File: config.mk
export PLATFORM = ihp-sg13g2
export DESIGN_NAME = alu_seq
export DESIGN_NICKNAME = d
export VERILOG_FILES = /design/src/rtl/alu_seq_pkg.sv /design/src/rtl/alu_seq_div.sv /design/src/rtl/alu_seq.sv
export SDC_FILE = /design/constraint.sdc
export NUM_CORES = 1
export LEC_CHECK = 0
export ABC_AREA = 1
export BUFFER_PORTS_ARGS = -buffer_cell sg13g2_buf_2
export CORE_AREA = 22 22 327 330
export CTS_CLUSTER_DIAMETER = 50
export DETAILED_ROUTE_END_ITERATION = 16
export DIE_AREA = 0 0 349 352
export GPL_TIMING_DRIVEN = 1
export PLACE_DENSITY = 0.7
export SLEW_MARGIN = 30
export SYNTH_ARGS = -nofsm -noshare
export SYNTH_HDL_FRONTEND = slang
export SYNTH_SLANG_ARGS = --single-unit
File: constraint.sdc
create_clock -name clk -period 7 [get_ports clk]
set_input_delay 0.35 -clock clk [delete_from_list [all_inputs] [get_ports clk]]
set_output_delay 0.35 -clock clk [all_outputs]
set_load 0.01 [all_outputs]
File: src/rtl/alu_seq_pkg.sv
// ---------------------------------------------------------------------------
// alu_pkg : shared definitions for the multi-cycle execute-stage ALU.
//   alu_op_e    - 3-bit ALU_op encoding
//   FLAG_*      - bit positions inside the 4-bit flags word {N, Z, INV, V}
//   alu_state_e - control FSM states of alu_seq
// ---------------------------------------------------------------------------
package alu_pkg;

    typedef enum logic [2:0] {
        OP_ADD  = 3'b000,
        OP_SUB  = 3'b001,
        OP_AND  = 3'b010,
        OP_OR   = 3'b011,
        OP_MUL  = 3'b100,
        OP_DIV  = 3'b101,
        OP_NOTB = 3'b110,
        OP_XOR  = 3'b111
    } alu_op_e;

    // Flag positions line up with CPSR bits 31:28 once shifted into place.
    localparam int FLAG_N   = 3;
    localparam int FLAG_Z   = 2;
    localparam int FLAG_INV = 1;
    localparam int FLAG_V   = 0;

    typedef enum logic [1:0] {
        ST_IDLE = 2'b00,
        ST_MUL  = 2'b01,
        ST_DIV  = 2'b10,
        ST_DONE = 2'b11
    } alu_state_e;

endpackage

File: src/rtl/alu_seq_div.sv
// ---------------------------------------------------------------------------
// alu_seq_div : iterative unsigned restoring divider, one quotient bit per
// cycle, WIDTH cycles per division.
//   clk_i, rst_i   - clock, synchronous active-high reset (aborts a division)
//   start_i        - load dividend/divisor magnitudes and begin
//   dividend_i     - dividend magnitude
//   divisor_i      - divisor magnitude (non-zero; zero is filtered upstream)
//   done_o         - high during the cycle that produces the last quotient bit
//   quot_o         - quotient, valid while done_o is high
// ---------------------------------------------------------------------------
module alu_seq_div
    import alu_pkg::*;
#(
    parameter int WIDTH = 32
) (
    input  logic             clk_i,
    input  logic             rst_i,
    input  logic             start_i,
    input  logic [WIDTH-1:0] dividend_i,
    input  logic [WIDTH-1:0] divisor_i,
    output logic             done_o,
    output logic [WIDTH-1:0] quot_o
);

    localparam int CW = $clog2(WIDTH + 1);

    logic             busy_q;
    logic [CW-1:0]    cnt_q;
    logic [WIDTH-1:0] rem_q;
    logic [WIDTH-1:0] dq_q;   // dividend shifts out the top, quotient in the bottom
    logic [WIDTH-1:0] dvs_q;

    logic [WIDTH:0]   rem_sh;
    logic [WIDTH+1:0] diff;
    logic             qbit;
    logic [WIDTH-1:0] rem_d;
    logic [WIDTH-1:0] dq_d;

    always_comb begin
        rem_sh = {rem_q, dq_q[WIDTH-1]};
        diff   = {1'b0, rem_sh} - {2'b00, dvs_q};
        qbit   = ~diff[WIDTH+1];               // no borrow: divisor fits
        rem_d  = qbit ? diff[WIDTH-1:0] : rem_sh[WIDTH-1:0];
        dq_d   = {dq_q[WIDTH-2:0], qbit};
    end

    // The final step's quotient is presented combinationally so the caller can
    // register the signed result on the same edge that retires the last bit.
    assign done_o = busy_q && (cnt_q == CW'(1));
    assign quot_o = dq_d;

    always_ff @(posedge clk_i) begin
        if (rst_i) begin
            busy_q <= 1'b0;
            cnt_q  <= '0;
            rem_q  <= '0;
            dq_q   <= '0;
            dvs_q  <= '0;
        end else if (start_i) begin
            busy_q <= 1'b1;
            cnt_q  <= CW'(WIDTH);
            rem_q  <= '0;
            dq_q   <= dividend_i;
            dvs_q  <= divisor_i;
        end else if (busy_q) begin
            rem_q <= rem_d;
            dq_q  <= dq_d;
            cnt_q <= cnt_q - CW'(1);
            if (cnt_q == CW'(1)) busy_q <= 1'b0;
        end
    end

endmodule

File: src/rtl/alu_seq.sv
// ---------------------------------------------------------------------------
// alu_seq : multi-cycle execute-stage ALU with valid/ready on both sides.
// ADD/SUB/logic ops and DIV-by-zero finish in one cycle; MUL (iterative
// shift-add) and DIV (restoring, alu_seq_div) take WIDTH+1 cycles.
//   clk, rst            - clock, synchronous active-high reset
//   in_valid/in_ready   - request handshake (in_ready depends on out_ready)
//   val_A, val_B        - signed operands
//   ALU_op              - operation, see alu_op_e
//   out_valid/out_ready - result handshake
//   ALU_out             - result
//   flags               - {N, Z, INV, V}
// Build option: ALU_SEQ_FAST_MUL_EN - MUL uses a single-cycle signed '*'
// and never enters the MUL state.
// ---------------------------------------------------------------------------
module alu_seq
    import alu_pkg::*;
#(
    parameter int WIDTH = 32
) (
    input  logic             clk,
    input  logic             rst,
    input  logic             in_valid,
    output logic             in_ready,
    input  logic [WIDTH-1:0] val_A,
    input  logic [WIDTH-1:0] val_B,
    input  logic [2:0]       ALU_op,
    output logic             out_valid,
    input  logic             out_ready,
    output logic [WIDTH-1:0] ALU_out,
    output logic [3:0]       flags
);

    localparam int CW = $clog2(WIDTH + 1);

    alu_state_e         state_q, state_d;
    logic [WIDTH-1:0]   res_q, res_d;
    logic [3:0]         flags_q, flags_d;
    logic [2*WIDTH-1:0] p_q, p_d;          // {accumulator, remaining multiplier}
    logic [WIDTH-1:0]   mcand_q, mcand_d;
    logic               sign_q, sign_d;    // sign of the MUL/DIV result
    logic [CW-1:0]      cnt_q, cnt_d;

    logic               accept;
    logic [WIDTH-1:0]   a_mag, b_mag;
    logic [WIDTH-1:0]   add_r, sub_r;
    logic [WIDTH:0]     mul_sum;
    logic [2*WIDTH-1:0] p_step, prod_s;
    logic               div_start, div_done;
    logic [WIDTH-1:0]   div_quot, quot_s;
`ifdef ALU_SEQ_FAST_MUL_EN
    logic [2*WIDTH-1:0] fprod;
`endif

    function automatic logic [3:0] mk_flags(input logic [WIDTH-1:0] r,
                                            input logic inv, input logic v);
        logic [3:0] f;
        f           = '0;
        f[FLAG_N]   = r[WIDTH-1];
        f[FLAG_Z]   = (r == '0);
        f[FLAG_INV] = inv;
        f[FLAG_V]   = v;
        return f;
    endfunction

    assign out_valid = (state_q == ST_DONE);
    assign in_ready  = (state_q == ST_IDLE) || ((state_q == ST_DONE) && out_ready);
    assign accept    = in_valid && in_ready;
    assign ALU_out   = res_q;
    assign flags     = flags_q;

    // |MIN| wraps to MIN, which is the correct magnitude read as unsigned.
    assign a_mag = val_A[WIDTH-1] ? -val_A : val_A;
    assign b_mag = val_B[WIDTH-1] ? -val_B : val_B;
    assign add_r = val_A + val_B;
    assign sub_r = val_A - val_B;

    // One shift-add step: add multiplicand to the upper half when the current
    // multiplier bit is set, then shift the whole register right.
    assign mul_sum = {1'b0, p_q[2*WIDTH-1:WIDTH]} + (p_q[0] ? {1'b0, mcand_q} : '0);
    assign p_step  = {mul_sum, p_q[WIDTH-1:1]};
    assign prod_s  = sign_q ? -p_step : p_step;
    assign quot_s  = sign_q ? -div_quot : div_quot;

`ifdef ALU_SEQ_FAST_MUL_EN
    assign fprod = $signed({{WIDTH{val_A[WIDTH-1]}}, val_A}) *
                   $signed({{WIDTH{val_B[WIDTH-1]}}, val_B});
`endif

    alu_seq_div #(.WIDTH(WIDTH)) u_div (
        .clk_i      (clk),
        .rst_i      (rst),
        .start_i    (div_start),
        .dividend_i (a_mag),
        .divisor_i  (b_mag),
        .done_o     (div_done),
        .quot_o     (div_quot)
    );

    always_comb begin
        state_d   = state_q;
        res_d     = res_q;
        flags_d   = flags_q;
        p_d       = p_q;
        mcand_d   = mcand_q;
        sign_d    = sign_q;
        cnt_d     = cnt_q;
        div_start = 1'b0;

        case (state_q)
            ST_MUL: begin
                p_d   = p_step;
                cnt_d = cnt_q - CW'(1);
                if (cnt_q == CW'(1)) begin
                    res_d   = prod_s[WIDTH-1:0];
                    flags_d = mk_flags(prod_s[WIDTH-1:0], 1'b0,
                                       prod_s[2*WIDTH-1:WIDTH] != {WIDTH{prod_s[WIDTH-1]}});
                    state_d = ST_DONE;
                end
            end
            ST_DIV: begin
                if (div_done) begin
                    // Only MIN / -1 yields a positive quotient with the MSB set.
                    res_d   = quot_s;
                    flags_d = mk_flags(quot_s, 1'b0, !sign_q && div_quot[WIDTH-1]);
                    state_d = ST_DONE;
                end
            end
            ST_DONE: begin
                if (out_ready) state_d = ST_IDLE;
            end
            default: ;
        endcase

        // Accepts happen only from IDLE or a draining DONE, so this override
        // never collides with an in-flight MUL/DIV.
        if (accept) begin
            sign_d  = val_A[WIDTH-1] ^ val_B[WIDTH-1];
            state_d = ST_DONE;
            case (alu_op_e'(ALU_op))
                OP_ADD: begin
                    res_d   = add_r;
                    flags_d = mk_flags(add_r, 1'b0,
                                       (val_A[WIDTH-1] == val_B[WIDTH-1]) &&
                                       (add_r[WIDTH-1] != val_A[WIDTH-1]));
                end
                OP_SUB: begin
                    res_d   = sub_r;
                    flags_d = mk_flags(sub_r, 1'b0,
                                       (val_A[WIDTH-1] != val_B[WIDTH-1]) &&
                                       (sub_r[WIDTH-1] != val_A[WIDTH-1]));
                end
                OP_AND: begin
                    res_d   = val_A & val_B;
                    flags_d = mk_flags(val_A & val_B, 1'b0, 1'b0);
                end
                OP_OR: begin
                    res_d   = val_A | val_B;
                    flags_d = mk_flags(val_A | val_B, 1'b0, 1'b0);
                end
                OP_XOR: begin
                    res_d   = val_A ^ val_B;
                    flags_d = mk_flags(val_A ^ val_B, 1'b0, 1'b0);
                end
                OP_NOTB: begin
                    res_d   = ~val_B;
                    flags_d = mk_flags(~val_B, 1'b0, 1'b0);
                end
                OP_MUL: begin
`ifdef ALU_SEQ_FAST_MUL_EN
                    res_d   = fprod[WIDTH-1:0];
                    flags_d = mk_flags(fprod[WIDTH-1:0], 1'b0,
                                       fprod[2*WIDTH-1:WIDTH] != {WIDTH{fprod[WIDTH-1]}});
`else
                    state_d = ST_MUL;
                    mcand_d = a_mag;
                    p_d     = {{WIDTH{1'b0}}, b_mag};
                    cnt_d   = CW'(WIDTH);
`endif
                end
                OP_DIV: begin
                    if (val_B == '0) begin
                        res_d   = '0;
                        flags_d = mk_flags('0, 1'b1, 1'b0);
                    end else begin
                        state_d   = ST_DIV;
                        div_start = 1'b1;
                    end
                end
                default: ;
            endcase
        end
    end

    always_ff @(posedge clk) begin
        if (rst) begin
            state_q <= ST_IDLE;
            res_q   <= '0;
            flags_q <= '0;
            p_q     <= '0;
            mcand_q <= '0;
            sign_q  <= 1'b0;
            cnt_q   <= '0;
        end else begin
            state_q <= state_d;
            res_q   <= res_d;
            flags_q <= flags_d;
            p_q     <= p_d;
            mcand_q <= mcand_d;
            sign_q  <= sign_d;
            cnt_q   <= cnt_d;
        end
    end

endmodule

Word-level counts from Yosys, hierarchy flattened
Cells that the tools add are included.

Bits in registers: 244. Input port bits: 71. Logic and storage cells: 114.

Add/subtract/negate cells: 10. Eq/ne operators: 20. Multiplexer cells: 41. Bitwise gates (word level): 6. Reduce and logical (&&, ||, !) cells: 24.

Operators with widths (count): two-way mux 32 bit (11); zero test 32 bit (9); two-way mux 64 bit (4); one-hot mux 32 bit (7 select lines) (1); negation 32 bit (3); negation 64 bit (1); one-hot mux 32 bit (2 select lines) (1); subtractor 33 x 32 -> 34 bit (1); adder 32 x 32 -> 33 bit (1); adder 32 bit (1); bitwise AND 32 bit (1); != test 32 bit (1); inverter 32 bit (1); OR 32 bit (1); subtractor 32 bit (1); XOR 32 bit (1); two-way mux 6 bit (5); one-hot mux 4 bit (7 select lines) (1); two-way mux 4 bit (4); == test 3 bit (second input constant) (4); == test 6 x 1 -> 1 bit (second input constant) (2); subtractor 6 x 1 -> 6 bit (second input constant) (2); two-way mux 2 bit (4); one-hot mux 4 bit (2 select lines) (1); other kinds (23) (39).

Logic depth before layout (Yosys ltp)
Gate-level depths: netlist of run 1.

Depth after elaboration: 10. Depth in mapped cells: 52. Mapped depth without buffers: 49.

Cells and area by module
From an unflattened synthesis of run 1, not the netlist that was laid out.

Cells, all modules: 3450. Area, all modules: 40068.4 um2.

By module, submodules not included: alu_seq (times used 1, cells an instance 2587, area an instance 28450.9 um2, seq. area each 6907.4 um2); alu_seq_div (times used 1, cells an instance 863, area an instance 11617.5 um2, seq. area each 5045.8 um2).

Worst setup path after synthesis of run 1
OpenSTA, ideal clock, no wires.

Path kind: register to register. Start point: register p_q[1]. End point: register flags_q[0] (netlist: flags[0]). Arrival time: 3.796 ns. Setup slack: 3.084 ns. Stages on the path, launching flop included: 41. Buffers on the path: 4. Period minus slack after synthesis: 3.916 ns. Path through: dfrbpq_1 > buf_16 > nor2_2 > nand4_1 > buf_4 > nor3_2 > nand2_2 > nor2_2 > nand2_2 > nor3_2 > nand4_1 > buf_4 > nor3_2 > nand4_1 > buf_4 > nor3_2 > nand4_1 > nor3_2 > [5 not listed] > nor2_2 > nand3_1 > nor2_2 > nand2_2 > nor2_2 > nand2_2 > nor2_2 > nor2_1 > xnor2_1 > nand2b_2 > nor2b_2 > nand2_2 > nand2_1 > nand3_1 > nand2_2 > nand2_2 > nand2_2 > a21oi_2.

Longest elaborated chain between the ends: 8.

Ends and longest elaborated chain: from (decl) (line alu_seq.sv:38) `logic [2*WIDTH-1:0] p_q, p_d;`; from (signal assigned) (line alu_seq.sv:207) `p_q <= p_d;`; negation 64 bit * (line alu_seq.sv:81) `assign prod_s = sign_q ? -p_step : p_step;`; two-way mux 64 bit * (line alu_seq.sv:81); != test 32 bit * (line alu_seq.sv:116) `prod_s[2*WIDTH-1:WIDTH] != {WIDTH{prod_s[WIDTH-1]}});`; two-way mux 4 bit * (line alu_seq.sv:113) `if (cnt_q == CW'(1)) begin`; one-hot mux 4 bit (2 select lines) * (line alu_seq.sv:109) `case (state_q)`; two-way mux 4 bit (line alu_seq.sv:181) `if (val_B == '0) begin`; one-hot mux 4 bit (7 select lines) (line alu_seq.sv:139) `case (alu_op_e'(ALU_op))`; two-way mux 4 bit * (line alu_seq.sv:136) `if (accept) begin`; to (signal assigned) (line alu_seq.sv:206) `flags_q <= flags_d;`; to (decl) (line alu_seq.sv:37) `logic [3:0] flags_q, flags_d;`.

Mark *: on every way between the ends. The rest lies on a longest branch, timed or not. A chain may end at the register's enable or synchronous reset.

Worst setup path after layout of run 1
Same ends and word-level chain as after synthesis.

==> results.yml, run 1 <==
run_status:
  status: "completed"
sta:
  drv_slew: 0
  whs_ns: 0.298
  fmax_mhz: 196
  fin_skew_ns: 0.00900
  finalCritPeriodShare_pct: 73.0
  min_period_ns: 5.11
  relSlewSlack_pct: 66.3
  hold_viol: 0
  setup_violations: 0
  fin_setup_tns_ns: 0
  rsz0062_at_grt: "no"
  drv_fanout: 0
  worst_pin_slew_ns: 0.846
  worst_slack_ns: 1.89
place:
  place_congestion: 0.552
  place.port_buffers: 108
  post-dp-hpwl_um: 85800
  dpl_worst_slack_ns: 1.94
die:
  taps: 0
  rows: 81
  ios: 109
  die_w_um: 349
  die-area_um2: 123000
  die_h_um: 352
  core_area_um2: 93300
  start_util_pct: 42.4
detailed_routing:
  ant_nets: 0
  dr.pass1.iters: 5
  drc: 0
  routedWlPerCell_um: 27.0
  metal3_length_um: 50300
  via_count: 23400
  routed_wl_um: 103000
  drt_iter0_markers: 1492
  dr_wl_metal4_um: 7600
  vias_per_cell: 6.13
  wl_metal2_um: 44400
worst_setup_path:
  cp-start-kind: "flip-flop"
  critical_path_class: "flip-flop to flip-flop"
  path_max_fanout: 6
  cp.required_ns: 7.15
  crit_top_cell: "nand2_2"
  cp.arrival_ns: 5.26
  crit_path_max_incr_delay_ns: 0.30
  slowest_stage: "nor3_2"
  critical_path.top_delay_family: "simple AND/OR/NAND/NOR gates"
  endpoint_kind: "flip-flop"
  critPathBufInv: 0
layout:
  mostFrequentLayoutCells: "nand2_1, nor2_1, inv_1"
  fin_util_pct: 47.4
  fill_cells: 5946
  num-nets-final: 3845
  syn_to_final_growth_pct: 11.7
  drive_gt1_share_pct: 6.35
  final_common_cell: "nand2_1"
  diodes: 0
logic_synthesis:
  synth_simple_gate_area_share_pct: 32.5
  synth_xor_area_share_pct: 6.68
  synth_compound_area_share_pct: 18.5
  syn_inst: 3453
  syn_avg_cell_area_um2: 11.5
  yosysWarnings: 1
  netlist_area_um2: 39600
  ys_ff_latch: 244
  synth_comb_area_leader: "simple AND/OR/NAND/NOR gates"
  yosysSeqAreaShare_pct: 30.2
  synthMuxAreaShare_pct: 0
  yosysUniqueCellTypes: 37
job:
  maxCapViolCount: 0
global_routing:
  top_usage_layer: "Metal2"
  metal2_usage_pct: 23.8
  antenna_found_initial: 0
  track_usage_pct: 10.7
  grt_max_degree: 9
  metal4_usage_pct: 0.574
  grt_pass1_wl_um: 153000
  grt_pass1_vias: 22200
  overflow: 0
  grt_use_metal3_pct: 18.9
clock_tree:
  clk_pin_slew_ns: 0.02
  cts.sinks: 244
  htreeDepth: 3
  cts.path.max_buffers: 3
  cts_buffers: 54
  post-cts-setup-buffer-count: 0
  hold_buffers: 0
  post_cts_resized: 0
  root_buffer: "buf_16"
  clock_latency_ns: 0.28
  cts_tree: "done"
pwr:
  peakVddDrop_uv: 4600
  power_density_nw_per_um2: 139
  leakagePower_uw: 3.21
worst_hold_path:
  hp-class: "flip-flop to flip-flop"
[where the power goes]
| part | internal [uW] | switching [uW] |
|---|---|---|
| registers | 2140 | 95.2 |
| clock network | 1330 | 558 |
| logic | 674 | 1370 |
[cells in the mapped netlist (all sizes together)]
cell type	n	area (um^2)
a21o	34	432
a21oi	344	3130
a221oi	21	305
a22oi	114	1240
and2	15	136
and3	4	50.8
and4	1	14.5
buf	278	2580
dfrbpq	244	12000
inv	403	2210
nand2	616	4530
nand2b	69	631
nand3	169	1530
nand3b	20	254
nand4	49	533
nor2	457	3350
nor2b	48	457
nor3	108	1030
nor4	26	283
o21ai	244	2210
or2	5	45.4
or3	1	12.7
tiehi	1	7.26
xnor2	138	2000
xor2	44	639
[layer usage]
| metal | share of wire [%] | vias to the layer above |
|---|---|---|
| Metal1 | - | 11800 |
| Metal2 | 43 | 10600 |
| Metal3 | 49 | 911 |
| Metal4 | 7.4 | 39 |
| Metal5 | 0.59 | - |
[tightest hold or removal path, stage by stage (launching register included)]
cell and delay [ns]:
dfrbpq_1 0.17, inv_1 0.04, a21oi_1 0.05
[path summary, 6_finish.rpt]
check / from / to / slack, ns / cells after the start
setup / recovery: p_q[1]$_SDFF_PP0_ / flags[0]$_SDFF_PP0_ / 1.89 / 36
hold / removal: u_div.dvs_q[25]$_SDFFE_PP0P_ / u_div.dvs_q[25]$_SDFFE_PP0P_ / 0.30 / 2
setup reg to reg: p_q[1]$_SDFF_PP0_ / flags[0]$_SDFF_PP0_ / 1.89 / 36
hold reg to reg: u_div.dvs_q[25]$_SDFFE_PP0P_ / u_div.dvs_q[25]$_SDFFE_PP0P_ / 0.30 / 2
[registers in the layout, indices dropped and copies added, names as in the netlist]
name	count
flags	4
state_q	2
u_div.rem_q	32
sign_q	1
u_div.busy_q	1
mcand_q	32
ALU_out	32
u_div.dq_q	32
u_div.dvs_q	32
cnt_q	6
u_div.cnt_q	6
p_q	64
[area by class of cell]
class | instances | area [um^2] | share of cell area [%]
Clock buffer | 66 | 2860 | 6.48
Clock inverter | 26 | 196 | 0.443
Inverter | 403 | 2210 | 5.00
Multi-Input combinational cell | 2527 | 22800 | 51.7
Sequential cell | 244 | 12000 | 27.0
Tie cell | 244 | 1770 | 4.01
Timing Repair Buffer | 300 | 2370 | 5.37
[kinds of logic after synthesis]
logic type      after synthesis
compound gates              757
xor+xnor                    182
buf+inv                     681
flops                       244
other cells                   1
simple gates               1588
[per-stage QoR]
stage,instance area (um^2),power (uW),cells
final,44200,6160,3810
after global routing,44200,6480,3810
after CTS,44200,6150,3810
after detailed placement,41100,4260,3718
after global placement,41100,4230,3718
after floorplan,41300,3740,3696
Note: power is estimated with default switching activity, not from simulation.
==> run 2: changes to the inputs <==
Settings changed: ABC_AREA 1 to 0, CORE_AREA 22 22 327 330 to 22 22 351 354, DIE_AREA 0 0 349 352 to 0 0 373 376, PLACE_DENSITY 0.7 to 0.72.
Clock period 7 ns to 4.62 ns, I/O delays scaled along.
==> results.yml, run 2 <==
layout:
  diodes: 0
  largest_register: "p_q"
  largest_register_ffs: 64
  fill_cells: 6753
  num-nets-final: 4192
  mostFrequentLayoutCells: "nor2_1, nand2_1, o21ai_1"
  final_common_cell: "nor2_1"
  drive_gt1_share_pct: 5.03
  syn_to_final_growth_pct: 9.87
  postLayoutCellArea_um2: 50600
clock_tree:
  clk_pin_slew_ns: 0.02
  cts.sinks: 244
  clock_latency_ns: 0.30
  cts_buffers: 58
  hold_buffers: 0
  cts.path.max_buffers: 3
  post-cts-setup-buffer-count: 0
  cts_tree: "done"
  htreeDepth: 3
  root_buffer: "buf_16"
  post_cts_resized: 0
pwr:
  power_density_nw_per_um2: 186
  peakVddDrop_uv: 6610
  leakagePower_uw: 3.80
run_status:
  status: "completed"
die:
  die_h_um: 376
  rows: 87
  start_util_pct: 42.6
  die-area_um2: 140000
  core_area_um2: 108000
  ios: 109
  die_w_um: 373
  taps: 0
worst_setup_path:
  critical_path.top_delay_family: "compound AO/OA/AOI/OAI gates"
  cp.required_ns: 4.79
  slowest_stage: "a221oi_1"
  critPathBufInv: 1
  cp.arrival_ns: 3.83
  endpoint_kind: "flip-flop"
  cp-start-kind: "flip-flop"
  cp_cell_sequence: "nand2b_1 > a221oi_1 > or2_1 > a21oi_1 > o21ai_1 > nand3_1 > a21o_1 > a221oi_1 > o21ai_1 > a221oi_1 > buf_2 > or3_1 > o21ai_1 > xnor2_1 > nor3_1 > o21ai_1 > nor4_1 > or3_1"
  critical_path_class: "flip-flop to flip-flop"
  crit_path_max_incr_delay_ns: 0.44
  path_max_fanout: 7
  crit_top_cell: "o21ai_1"
logic_synthesis:
  ys_ff_latch: 244
  synth_simple_gate_area_share_pct: 33.2
  yosysUniqueCellTypes: 35
  syn_inst: 3941
  synth_ff_type: "dfrbpq_1"
  netlist_area_um2: 46000
  synth_compound_area_share_pct: 19.1
  synth_xor_area_share_pct: 9.53
  yosys.area.top_type_share_pct: 26.0
  yosysWarnings: 1
  syn_avg_cell_area_um2: 11.7
  synthMuxAreaShare_pct: 2.05
  synth_commonest_cells: "nor2_1, buf_1, nand2_1, o21ai_1, a21oi_1"
  synth.area.top_cells: "dfrbpq_1, nor2_1, buf_1, o21ai_1, nand2_1"
  synth_comb_area_leader: "simple AND/OR/NAND/NOR gates"
  yosysSeqAreaShare_pct: 26.0
  synth.most_common_cell: "nor2_1"
  yosysTopAreaCell: "dfrbpq_1"
place:
  post-dp-hpwl_um: 98200
  place_congestion: 0.590
  place.port_buffers: 108
  dpl_cell_area_um2: 46900
detailed_routing:
  drt_iter0_markers: 2311
  routedWlPerCell_um: 29.1
  via_count: 27400
  dr.pass1.iters: 5
  ant_nets: 0
  drc: 0
  vias_per_cell: 6.59
  routed_wl_um: 121000
sta:
  relSlewSlack_pct: 72.1
  fin_setup_tns_ns: 0
  drv_slew: 0
  drv_fanout: 0
  finalCritPeriodShare_pct: 79.2
  fin_skew_ns: 0.0129
  rsz0062_at_grt: "no"
  hold_viol: 0
  worst_pin_slew_ns: 0.699
  fmax_mhz: 273
  setup_violations: 0
  min_period_ns: 3.66
global_routing:
  grt_pass1_wl_um: 181000
  antenna_found_initial: 0
  grt_max_degree: 9
  track_usage_pct: 11.0
  overflow: 0
  grt_pass1_vias: 25500
worst_hold_path:
  hp-class: "input port to flip-flop"
job:
  maxCapViolCount: 0
[run 2: logic make-up after synthesis]
| family | count (synthesis) |
|---|---|
| buf+inv | 639 |
| compound gates | 890 |
| flops | 244 |
| xor+xnor | 302 |
| other cells | 1 |
| simple gates | 1813 |
| mux | 52 |
[run 2: final timing paths]
path,startpoint,to,slack (ns),depth (start not counted)
min reg2reg,u_div.rem_q[3]$_SDFFE_PP0P_,u_div.rem_q[3]$_SDFFE_PP0P_,0.31,2
max reg2reg,u_div.rem_q[9]$_SDFFE_PP0P_,flags[2]$_SDFF_PP0_,0.96,18
max,u_div.rem_q[9]$_SDFFE_PP0P_,flags[2]$_SDFF_PP0_,0.96,18
min,val_B[31],u_div.dvs_q[31]$_SDFFE_PP0P_,0.22,3
[run 2: final cells by class]
cell class	instances	area (um^2)	area share [%]
Clock inverter	13	105	0.208
Multi-Input combinational cell	3057	29400	58.1
Inverter	111	604	1.20
Timing Repair Buffer	405	3140	6.21
Clock buffer	82	3590	7.10
Sequential cell	244	12000	23.6
Tie cell	244	1770	3.50
[run 2: power breakdown]
| group | total, uW | internal [uW] | switching (uW) |
|---|---|---|---|
| clock | 3440 | 2490 | 943 |
| sequential | 3330 | 3140 | 180 |
| combinational | 2660 | 956 | 1710 |
[run 2: per-layer routing]
metal,up-vias,GRT usage [%],routed length [um]
Metal1,13500,-,-
Metal2,12600,25.8,54900
Metal3,1291,18.2,55700
Metal4,51,0.555,9850
Metal5,-,0,490
[run 2: per-stage QoR]
stage | utilization, % | hold WS, ns | total power, uW | setup slack (ns) | instances
global placement | 43.3 | 0.301 | 5900 | 1.00 | 4061
detailed placement | 43.3 | 0.305 | 5930 | 0.893 | 4061
finish | 46.8 | 0.218 | 9430 | 0.959 | 4156
CTS | 46.8 | 0.174 | 9370 | 1.05 | 4156
floorplan | - | 0.286 | 5270 | 1.62 | 4184
global route | 46.8 | 0.169 | 9800 | 0.660 | 4156
[run 2: worst reg2reg max path: cells and delay by family (launching register included)]
kind / cells / stage delay (ns)
AOI/OAI and AO/OA: 9 / 1.59
buffers and inverters: 1 / 0.28
and+or+nand+nor: 7 / 1.27
xor gates and xnor gates: 1 / 0.15
DFF: 1 / 0.25
